<file path="config.mk">
export PLATFORM = ihp-sg13g2
export DESIGN_NAME = if_id_skid_buf
export DESIGN_NICKNAME = d
export VERILOG_FILES = /design/src/rtl/if_id_skid_buf_pkg.sv /design/src/rtl/skid_entry.sv /design/src/rtl/if_id_skid_buf.sv
export SDC_FILE = /design/constraint.sdc
export NUM_CORES = 1
export LEC_CHECK = 0
export BUFFER_PORTS_ARGS = -buffer_cell sg13g2_buf_4
export CORE_MARGIN = 18
export CORE_UTILIZATION = 54
export DETAILED_ROUTE_END_ITERATION = 8
export PLACE_DENSITY = 0.81
export SLEW_MARGIN = 20
export SYNTH_ARGS = -nofsm -noshare
export SYNTH_HDL_FRONTEND = slang
export SYNTH_SLANG_ARGS = --single-unit
</file>
<file path="constraint.sdc">
create_clock -name clk -period 1.3 [get_ports clk]
set_clock_uncertainty 0.1 [all_clocks]
set_input_delay 0.13 -clock clk [delete_from_list [all_inputs] [get_ports clk]]
set_output_delay 0.13 -clock clk [all_outputs]
set_load 0.005 [all_outputs]
</file>
<file path="src/rtl/if_id_skid_buf_pkg.sv">
// Shared definitions for the fetch-to-decode skid buffer: state encoding and
// the WISC NOP instruction word.
package if_id_skid_buf_pkg;

    typedef enum logic [1:0] {
        ST_EMPTY = 2'd0,
        ST_ONE   = 2'd1,
        ST_TWO   = 2'd2
    } state_e;

    localparam logic [15:0] WISC_NOP = 16'h0800;

endpackage

</file>
<file path="src/rtl/skid_entry.sv">
// One buffered beat: a W-bit register with load enable and asynchronous
// active-low reset to RST_VAL.
module skid_entry #(
    parameter int            W       = 32,
    parameter logic [W-1:0]  RST_VAL = '0
) (
    input  logic         clk,
    input  logic         rst,
    input  logic         ld,
    input  logic [W-1:0] d,
    output logic [W-1:0] q
);

    logic [W-1:0] data_q;
    logic [W-1:0] data_d;

    always_comb begin
        data_d = ld ? d : data_q;
    end

    always_ff @(posedge clk or negedge rst) begin
        if (!rst) begin
            data_q <= RST_VAL;
        end else begin
            data_q <= data_d;
        end
    end

    assign q = data_q;

endmodule

</file>
<file path="src/rtl/if_id_skid_buf.sv">
// Two-entry valid/ready skid buffer carrying {pc, instr} from fetch to decode.
// in_ready is a flop, so decode back-pressure never reaches fetch combinationally.
module if_id_skid_buf
    import if_id_skid_buf_pkg::*;
#(
    parameter int             DW        = 16,
    parameter logic [DW-1:0]  NOP_INSTR = DW'(WISC_NOP)
) (
    input  logic          clk,
    input  logic          rst,
    input  logic          flush,
    input  logic          in_valid,
    output logic          in_ready,
    input  logic [DW-1:0] in_pc,
    input  logic [DW-1:0] in_instr,
    output logic          out_valid,
    input  logic          out_ready,
    output logic [DW-1:0] out_pc,
    output logic [DW-1:0] out_instr,
    output logic [1:0]    occ
);

    localparam logic [2*DW-1:0] ENTRY_RST = {{DW{1'b0}}, NOP_INSTR};

    state_e          state_q, state_d;
    logic            in_ready_q, in_ready_d;
    logic            acc_in, acc_out;
    logic            main_ld, skid_ld, main_from_skid;
    logic [2*DW-1:0] main_q, skid_q, main_din, in_beat;

    assign in_beat = {in_pc, in_instr};
    assign acc_in  = in_valid & in_ready_q;
    assign acc_out = out_valid & out_ready;

    always_comb begin
        state_d        = state_q;
        main_ld        = 1'b0;
        skid_ld        = 1'b0;
        main_from_skid = 1'b0;
        // Flush suppresses loads too, so out_pc keeps the last delivered pc.
        if (flush) begin
            state_d = ST_EMPTY;
        end else begin
            case (state_q)
                ST_EMPTY: begin
                    if (acc_in) begin
                        state_d = ST_ONE;
                        main_ld = 1'b1;
                    end
                end
                ST_ONE: begin
                    if (acc_in && !acc_out) begin
                        state_d = ST_TWO;
                        skid_ld = 1'b1;
                    end else if (acc_out && !acc_in) begin
                        state_d = ST_EMPTY;
                    end else if (acc_in && acc_out) begin
                        main_ld = 1'b1;
                    end
                end
                ST_TWO: begin
                    if (acc_out) begin
                        state_d        = ST_ONE;
                        main_ld        = 1'b1;
                        main_from_skid = 1'b1;
                    end
                end
                default: state_d = ST_EMPTY;
            endcase
        end
        in_ready_d = (state_d != ST_TWO);
    end

    assign main_din = main_from_skid ? skid_q : in_beat;

    skid_entry #(.W(2*DW), .RST_VAL(ENTRY_RST)) u_main (
        .clk (clk),
        .rst (rst),
        .ld  (main_ld),
        .d   (main_din),
        .q   (main_q)
    );

    skid_entry #(.W(2*DW), .RST_VAL(ENTRY_RST)) u_skid (
        .clk (clk),
        .rst (rst),
        .ld  (skid_ld),
        .d   (in_beat),
        .q   (skid_q)
    );

    always_ff @(posedge clk or negedge rst) begin
        if (!rst) begin
            state_q    <= ST_EMPTY;
            in_ready_q <= 1'b1;
        end else begin
            state_q    <= state_d;
            in_ready_q <= in_ready_d;
        end
    end

    assign in_ready  = in_ready_q;
    assign out_valid = (state_q != ST_EMPTY);
    assign out_pc    = main_q[2*DW-1:DW];
    assign out_instr = out_valid ? main_q[DW-1:0] : NOP_INSTR;
    assign occ       = state_q;

endmodule

</file>
==> results of run 1 <==
[cell type report]
| type | instances | area share |
|---|---|---|
| clock buffers | 17 | 0.0492 |
| clock inverters | 13 | 0.00889 |
| inverters | 5 | 0.00479 |
| multi-input cells | 129 | 0.260 |
| flip-flops and latches | 67 | 0.413 |
| repair buffers | 148 | 0.265 |
[through the flow]
stage / instances / TNS [ns] / hold WS [ns] / instance area (µm²) / setup slack (ns)
3_5_place_dp: 307 / 0 / 0.179 / 6800 / 0.0355
2_1_floorplan: 228 / 0 / 0.0828 / 5690 / 0.0499
3_3_place_gp: 307 / 0 / 0.174 / 6800 / 0.0794
6_report: 379 / 0 / 0.115 / 7960 / 0.0400
4_1_cts: 372 / 0 / 0.130 / 7860 / 0.00684
5_1_grt: 379 / -0.0369 / 0.108 / 7960 / -0.0150
[kinds of logic after synthesis]
logic type             Yosys count  share of synthesized area
AO/OA/AOI/OAI                    4                    0.00765
buffers and inverters           32                     0.0615
flip-flops                      67                      0.577
multiplexers                    96                      0.307
AND/OR/NAND/NOR                 29                     0.0472
[how the worst max path moves through the flow]
stage	cells past startpoint	end	startpoint	slack [ns]
floorplan	5	u_main.q[11]$_DFFE_PN1P_	occ[1]$_DFF_PN0_	0.05
global placement	7	u_main.q[26]$_DFFE_PN0P_	out_ready	0.08
detailed placement	7	u_main.q[11]$_DFFE_PN1P_	in_valid	0.04
CTS	6	out_instr[11]	occ[0]$_DFF_PN0_	0.007
global route	6	u_main.q[8]$_DFFE_PN0P_	occ[1]$_DFF_PN0_	-0.02
finish	8	u_main.q[9]$_DFFE_PN0P_	out_ready	0.04
[worst reg2reg max path, delay by kind of cell (launching register included)]
family | cells | stage delay (ns)
buffers and inverters | 3 | 0.33
AND/OR/NAND/NOR | 1 | 0.20
multiplexers | 2 | 0.29
flip-flops | 1 | 0.22
[report_power, final]
| group | total, W | switching [W] | internal, W |
|---|---|---|---|
| combinational | 0.000913 | 0.000261 | 0.000653 |
| sequential | 0.00363 | 0.000179 | 0.00345 |
| clock | 0.00153 | 0.000579 | 0.000956 |
[layer usage]
layer / global-route usage / part of all wire
Metal4: 0.00243 / 0.011
Metal2: 0.213 / 0.59
Metal5: 0 / 0
Metal3: 0.108 / 0.40
[layout by cell type, fill, tap and decap left out, types with 2 or more instances in the layout]
cell type,count
o21ai_1,2
buf_4,78
inv_1,16
dlygate4sd3_1,35
nor2b_1,16
mux2_1,94
inv_4,2
buf_8,25
mux2_2,2
buf_1,22
nand2_1,5
dfrbpq_1,65
buf_2,5
dfrbpq_2,2
nor2b_2,3
[sequential cells by signal, indices dropped and copies added (netlist names)]
signal and count:
u_main.q 32, occ 2, u_skid.q 32, in_ready 1
[repair_timing]
action,in CTS,in global routing
setup endpoints to repair,12,13
pin swaps,0,3
setup buffers,0,7
gates cloned,0,0
resized for setup,6,11
endpoints found under the hold margin,62,0
hold buffers,35,0
==> impl_metrics.toml, run 1 <==
[hold_path]
hold_class = "input pin to flip-flop"
min_from = "in_valid"
hold_path_end = "occ[0]$_DFF_PN0_"
min_path_cells = 5

[synthesis]
synth_top_flop_cell = "dfrbpq_1"
synth.area.top_cells = "dfrbpq_1 58%, mux2_1 30%, nor2b_1 3.0%"
synth.distinct_cells = 19
ys_seq_area_frac = 0.577
synth_area_um2 = 5690
synth_cells = 228
synth_most_common_cell = "mux2_1"
postSynthAreaPerCell_um2 = 25.0
netlist.area_leader.share = 0.577
ys_ff_latch = 67
synth_nets = 265
synth_common_cells = "94 x mux2_1, 67 x dfrbpq_1, 19 x nor2b_1, 17 x buf_1, 6 x buf_8"
post-synth-top-area-cell = "dfrbpq_1"
yosysWarningCount = 1

[die]
ioPinCount = 73
dieArea_um2 = 19200
taps = 0
core_um2 = 10000
rows = 26
dieHeight_um = 139
start_util = 0.566
die_w_um = 139

[detailed_routing]
drc = 0
wl_per_cell_um = 27.5
drt_pass1_iterations = 4
wl_metal2_um = 6190
metal3_length_um = 4120
drtIter0Drc = 71
viasPerCell = 5.48
num_vias = 2076
antenna_left = 0
wirelength_um = 10400
route.metal4.wl_um = 111

[global_route]
grt.total_usage = 0.0774
grt_pass1_wl_um = 16100
grt_antenna_before_repair = 0
grt_max_degree = 17
grt_pass1_vias = 2367
overflow = 0

[cells_and_area]
fin_util = 0.792
multi_input_area_um2 = 2070
drive_gt1_frac = 0.317
ff_latch_area_um2 = 3290
fillCellCount = 378
syn2layout_area_growth_pct = 39.9
diodes = 0
final_nets = 405

[status]
violations = "max-fanout violations"
status = "complete, but fails checks"

[power_and_ir_drop]
total_power_w = 0.00608
p_leak_nw = 214
p_per_area_nw_per_um2 = 764
peakVddDrop_mv = 8.85

[run]
maxCapViolations = 0

[setup_path]
rrSetupSlack_ns = 0.05
r2r-start = "occ[1]$_DFF_PN0_"
cp_cell_sequence = "dlygate4sd3_1 -> buf_4 -> inv_4 -> nor4_2 -> buf_4 -> buf_8 -> mux2_1 -> mux2_1"
critPathTopFamily = "buffers and inverters"
r2r_end = "u_main.q[9]$_DFFE_PN0P_"
critPathArrivalTime_ns = 1.37
path_buf_inv = 5
startpoint_type = "input pin"
worstRegToRegCells = 6
max_stage_delay_ns = 0.35
criticalPathCategory = "input pin to flip-flop"
required_ns = 1.41
end_kind = "flip-flop"
crit_path_max_fanout = 8
cpMaxStageDelayCell = "dlygate4sd3_1"

[placed_design]
gp_congestion = 0.505
numPortBuffers = 72
dpl.hpwl_um = 7380

[timing]
tightest_slew_ns = 0.232
fmax_mhz = 794
drv_fanout = 1
setup_viol = 0
slew_viol_final = 0
min_period_ns = 1.26
hold_viol = 0
finalCritPeriodShare = 0.969
rsz0062_at_grt = "true"
slew-limit-headroom = 0.908

[cts]
clock_latency_ns = 0.33
clk_pin_slew_ns = 0.03
cts_max_level = 4
cts_tree = "built"
cts_buffer_depth = 2
cts_sinks = 67
cts-root-buf = "buf_4"
cts_buffers = 17
No activity file was read; power rests on OpenSTA's default activity.
==> inputs of run 2 (changes only) <==
--- a/config.mk
+++ b/config.mk
@@ -9,6 +9,7 @@
 export CORE_MARGIN = 18
 export CORE_UTILIZATION = 54
 export DETAILED_ROUTE_END_ITERATION = 8
+export MAX_ROUTING_LAYER = Metal4
 export PLACE_DENSITY = 0.81
 export SLEW_MARGIN = 20
 export SYNTH_ARGS = -nofsm -noshare
==> run 2 against run 1 <==
Global-route usage up 3.1 points. First-iteration DRC count up 2.8%. Largest cell class unchanged. Combinational power about the same. Via count up 0.29%. Die area unchanged. The flow still finishes with violations (max-fanout violations). Non-clock buffer count unchanged. Setup slack worse by 0.00076 ns. Largest power group unchanged.
==> impl_metrics.toml, run 2 (synthesis gave the netlist of run 1 again) <==
[cts]
cts_max_level = 4
cts_buffer_depth = 2
clock_latency_ns = 0.33
cts_buffers = 17
cts_tree = "built"
cts_sinks = 67
clk_pin_slew_ns = 0.03
cts-root-buf = "buf_4"

[detailed_routing]
num_vias = 2082
top_layer = "Metal4"
drt_pass1_iterations = 4
drc = 0
wl_metal2_um = 6190
drtIter0Drc = 73
wl_per_cell_um = 27.5
metal3_length_um = 4110
route.metal4.wl_um = 120
wirelength_um = 10400
antenna_left = 0
viasPerCell = 5.49

[cells_and_area]
diodes = 0
ff_latch_area_um2 = 3290
final_cell_mix = "94 x mux2_1, 78 x buf_4, 65 x dfrbpq_1, 35 x dlygate4sd3_1, 25 x buf_8"
syn2layout_area_growth_pct = 39.9
final_nets = 405
multi_input_area_um2 = 2070
fillCellCount = 378
drive_gt1_frac = 0.317
final_cells = 379
final_common_cell = "mux2_1"

[hold_path]
hold_class = "input pin to flip-flop"

[power_and_ir_drop]
intPower_w = 0.00506
p_seq_frac = 0.598
p_per_area_nw_per_um2 = 763
combPwrFrac = 0.150
power_frac_clock = 0.252
p_leak_nw = 214
p_sw_w = 0.00101
switching_share = 0.167
total_power_w = 0.00608
peakVddDrop_mv = 8.86

[timing]
fmax_mhz = 793
min_period_ns = 1.26
setup_viol = 0
rsz0062_at_grt = "true"
hold_viol = 0
finalCritPeriodShare = 0.970
drv_fanout = 1
tightest_slew_ns = 0.237
slew-limit-headroom = 0.906
slew_viol_final = 0

[die]
ioPinCount = 73
die_w_um = 139
dieHeight_um = 139
rows = 26
dieArea_um2 = 19200
start_util = 0.566
taps = 0
core_um2 = 10000

[setup_path]
timing.critical_path.to = "u_main.q[9]$_DFFE_PN0P_"
worstRegToRegCells = 6
end_kind = "flip-flop"
r2r_end = "u_main.q[9]$_DFFE_PN0P_"
criticalPathCategory = "input pin to flip-flop"
crit_start = "out_ready"
r2r-start = "occ[1]$_DFF_PN0_"
rrSetupSlack_ns = 0.05
required_ns = 1.41
crit_path_max_fanout = 8
critPathArrivalTime_ns = 1.38
startpoint_type = "input pin"

[status]
status = "complete, but fails checks"
violations = "max-fanout violations"

[global_route]
grt.total_usage = 0.108
grt_pass1_vias = 2379
grt_pass1_wl_um = 16200
overflow = 0
grt_antenna_before_repair = 0
grt_max_degree = 17

[placed_design]
numPortBuffers = 72
dpl.cell_count = 307
gp_congestion = 0.626
dpl.hpwl_um = 7380

[run]
maxCapViolations = 0
-- run 2: how the worst min path moves through the flow --
| stage | slack (ns) | cells after the start | end | startpoint |
|---|---|---|---|---|
| 6_report | 0.11 | 5 | occ[0]$_DFF_PN0_ | in_valid |
| 5_1_grt | 0.11 | 5 | occ[0]$_DFF_PN0_ | in_valid |
| 2_1_floorplan | 0.08 | 1 | occ[0]$_DFF_PN0_ | flush |
| 4_1_cts | 0.13 | 5 | occ[0]$_DFF_PN0_ | in_valid |
| 3_5_place_dp | 0.18 | 2 | u_skid.q[11]$_DFFE_PN1P_ | u_skid.q[11]$_DFFE_PN1P_ |
| 3_3_place_gp | 0.17 | 2 | u_skid.q[11]$_DFFE_PN1P_ | u_skid.q[11]$_DFFE_PN1P_ |
-- run 2: repair_timing --
item / 4_1_cts / 5_1_grt
pin swaps: 0 / 3
hold endpoints to repair: 62 / 0
setup endpoints to repair: 12 / 13
resized for setup: 6 / 11
hold buffers: 35 / 0
setup buffers: 0 / 7
-- run 2: cell type report --
type	count	area share
clock inverter	13	0.00889
sequential	67	0.413
inverter	5	0.00479
timing repair buffer	148	0.265
clock buffer	17	0.0492
multi-input combinational	129	0.260
-- run 2: worst max-delay path, stage by stage --
cell,delay [ns]
dlygate4sd3_1,0.35
buf_4,0.11
inv_4,0.03
nor4_2,0.18
buf_4,0.19
buf_8,0.10
mux2_1,0.17
mux2_1,0.12
-- run 2: power groups by stage --
stage / registers [W] / clock network (W) / logic (W)
finish: 0.00363 / 0.00153 / 0.000913
global route: 0.00368 / 0.00167 / 0.000990
CTS: 0.00363 / 0.00156 / 0.000899
detailed placement: 0.00365 / 0 / 0.000817
global placement: 0.00364 / 0 / 0.000802
floorplan: 0.00359 / 0 / 0.000486
-- run 2: layer usage --
metal,up-vias,track usage
Metal2,935,0.213
Metal3,19,0.108
Metal4,0,0.00243
Metal1,1128,-
Metal5,-,-
-- run 2: stage by stage --
| step | hold slack, ns | area, µm² | worst slack, ns | utilization | TNS [ns] |
|---|---|---|---|---|---|
| 2_1_floorplan | 0.0828 | 5690 | 0.0499 | - | 0 |
| 3_3_place_gp | 0.174 | 6800 | 0.0794 | 0.677 | 0 |
| 3_5_place_dp | 0.179 | 6800 | 0.0355 | 0.677 | 0 |
| 4_1_cts | 0.130 | 7860 | 0.00684 | 0.782 | 0 |
| 5_1_grt | 0.108 | 7960 | -0.0155 | 0.792 | -0.0372 |
| 6_report | 0.114 | 7960 | 0.0392 | 0.792 | 0 |
==> inputs of run 3 (changes only) <==
--- a/config.mk
+++ b/config.mk
@@ -7,10 +7,11 @@
 export LEC_CHECK = 0
 export BUFFER_PORTS_ARGS = -buffer_cell sg13g2_buf_4
 export CORE_MARGIN = 18
-export CORE_UTILIZATION = 54
+export CORE_UTILIZATION = 55
+export CTS_BUF_LIST = sg13g2_buf_8
 export DETAILED_ROUTE_END_ITERATION = 8
 export MAX_ROUTING_LAYER = Metal4
-export PLACE_DENSITY = 0.81
+export PLACE_DENSITY = 0.82
 export SLEW_MARGIN = 20
 export SYNTH_ARGS = -nofsm -noshare
 export SYNTH_HDL_FRONTEND = slang
==> run 3 against run 2 <==
The flow still finishes with violations (max-fanout violations). Power shrank 0.33%. Final cell count shrank 4.5%. Register-to-register slack improved by 0.03 ns. Fmax rose by 3.1%. Die area decreased by 1.4%. Routed wire length is 3.2% lower. Setup slack better by 0.038 ns. Combinational power decreased by 4.7%. Clock power barely moved. Largest power group unchanged.
==> impl_metrics.toml, run 3 (synthesis gave the netlist of run 1 again) <==
[status]
status = "complete, but fails checks"
violations = "max-fanout violations"

[cells_and_area]
finalInstanceArea_um2 = 7700
diodes = 0
final_cell_mix = "94 x mux2_1, 74 x buf_4, 65 x dfrbpq_1, 25 x buf_8, 23 x dlygate4sd3_1"
drive_gt1_frac = 0.329
syn2layout_area_growth_pct = 35.4
final_common_cell = "mux2_1"
final_nets = 388
fin_util = 0.774

[timing]
tightest_slew_ns = 0.230
fin_tns_setup_ns = 0
slew_viol_final = 0
layout_setup_ws_ns = 0.0770
slew-limit-headroom = 0.908
fmax_mhz = 818
drv_fanout = 1
setup_viol = 0
min_period_ns = 1.22
finalCritPeriodShare = 0.941
hold_viol = 0

[setup_path]
startpoint_type = "flip-flop"
r2r_end = "u_skid.q[26]$_DFFE_PN0P_"
rrSetupSlack_ns = 0.08
worst-path-stages = 5
worstRegToRegCells = 5
critPathArrivalTime_ns = 1.22
crit_path_max_fanout = 6
cpMaxStageDelayCell = "nand4_1"
required_ns = 1.30
end_kind = "flip-flop"
criticalPathCategory = "flip-flop to flip-flop"
path_buf_inv = 2
max_stage_delay_ns = 0.19
r2r-start = "in_ready$_DFF_PN1_"
critPathTopFamily = "simple AND/OR/NAND/NOR gates"
cp_cell_sequence = "nor2b_1 -> nand4_1 -> buf_4 -> buf_1 -> mux2_1"

[detailed_routing]
route.metal4.wl_um = 52
wl_metal2_um = 5930
wl_per_cell_um = 27.9
drc = 0
drtIter0Drc = 75
drt_pass1_iterations = 4
wirelength_um = 10100
viasPerCell = 5.63
num_vias = 2037
antenna_left = 0
metal3_length_um = 4110
top_layer = "Metal4"

[cts]
cts_tree = "built"
cts_sinks = 67
cts-root-buf = "buf_8"
cts_max_level = 4
clock_latency_ns = 0.22
clk_pin_slew_ns = 0.03
cts_buffer_depth = 2
cts_buffers = 17

[hold_path]
min_path_cells = 2
hold_class = "input pin to flip-flop"
min_from = "in_pc[4]"
hold_path_end = "u_skid.q[20]$_DFFE_PN0P_"

[placed_design]
place_ws_ns = 0.0229
gp_congestion = 0.612
place_area_um2 = 6830
numPortBuffers = 72
dpl.hpwl_um = 7670

[global_route]
grt_max_degree = 17
grt_antenna_before_repair = 0
grt_pass1_wl_um = 15900
grt.total_usage = 0.106
overflow = 0
grt_pass1_vias = 2277

[power_and_ir_drop]
peakVddDrop_mv = 7.79
p_leak_nw = 218
p_per_area_nw_per_um2 = 786

[die]
die_w_um = 138
core_um2 = 9950
dieArea_um2 = 19000
rows = 26
taps = 0
ioPinCount = 73
dieHeight_um = 138
start_util = 0.572

[run]
maxCapViolations = 0
==> run 3: changes by cell type in the layout (fill, tap and decap cells not counted) <==
| cell | before | now |
|---|---|---|
| nor2b_1 | 16 | 18 |
| dlygate4sd3_1 | 35 | 23 |
| buf_2 | 5 | 10 |
| nor2b_2 | 3 | 1 |
| buf_4 | 78 | 74 |
| buf_1 | 22 | 16 |
==> run 3: worst max path at each step <==
stage	start	endpoint	slack, ns
final	in_ready$_DFF_PN1_	u_skid.q[26]$_DFFE_PN0P_	0.08
after global routing	in_ready$_DFF_PN1_	u_skid.q[26]$_DFFE_PN0P_	-0.0005
after CTS	occ[0]$_DFF_PN0_	out_instr[15]	0.008
after detailed placement	in_valid	u_main.q[7]$_DFFE_PN0P_	0.02
after global placement	in_valid	u_skid.q[30]$_DFFE_PN0P_	0.06
after floorplan	occ[1]$_DFF_PN0_	u_main.q[11]$_DFFE_PN1P_	0.05
==> run 3: per-stage QoR <==
stage | hold WS [ns] | instances | total power (W)
finish | 0.0111 | 362 | 0.00606
global route | 0.000670 | 362 | 0.00630
CTS | 0.000277 | 351 | 0.00608
detailed placement | 0.180 | 307 | 0.00449
global placement | 0.174 | 307 | 0.00444
floorplan | 0.0828 | 228 | 0.00407
==> run 3: routing by layer <==
metal   track usage  vias up
Metal1            -     1094
Metal2        0.202      932
Metal3        0.114       11
Metal4            0        0
Metal5            -        -
==> run 3: report_power, final <==
group	internal, W	switching (W)
sequential	0.00346	0.000179
combinational	0.000619	0.000251
clock	0.000979	0.000572
==> run 3: timing repair <==
action | CTS | global route
hold buffers | 14 | 9
setup endpoints to repair | 0 | 32
gates resized for setup | 0 | 5
endpoints found under the hold margin | 14 | 9
setup buffers | 0 | 2
==> run 3: layout make-up <==
class	instances	area, µm²
Clock buffer	17	401
Clock inverter	13	70.8
Fill cell	383	2250
Inverter	5	38.1
Multi-Input combinational cell	129	2060
Sequential cell	67	3290
Timing Repair Buffer	131	1850
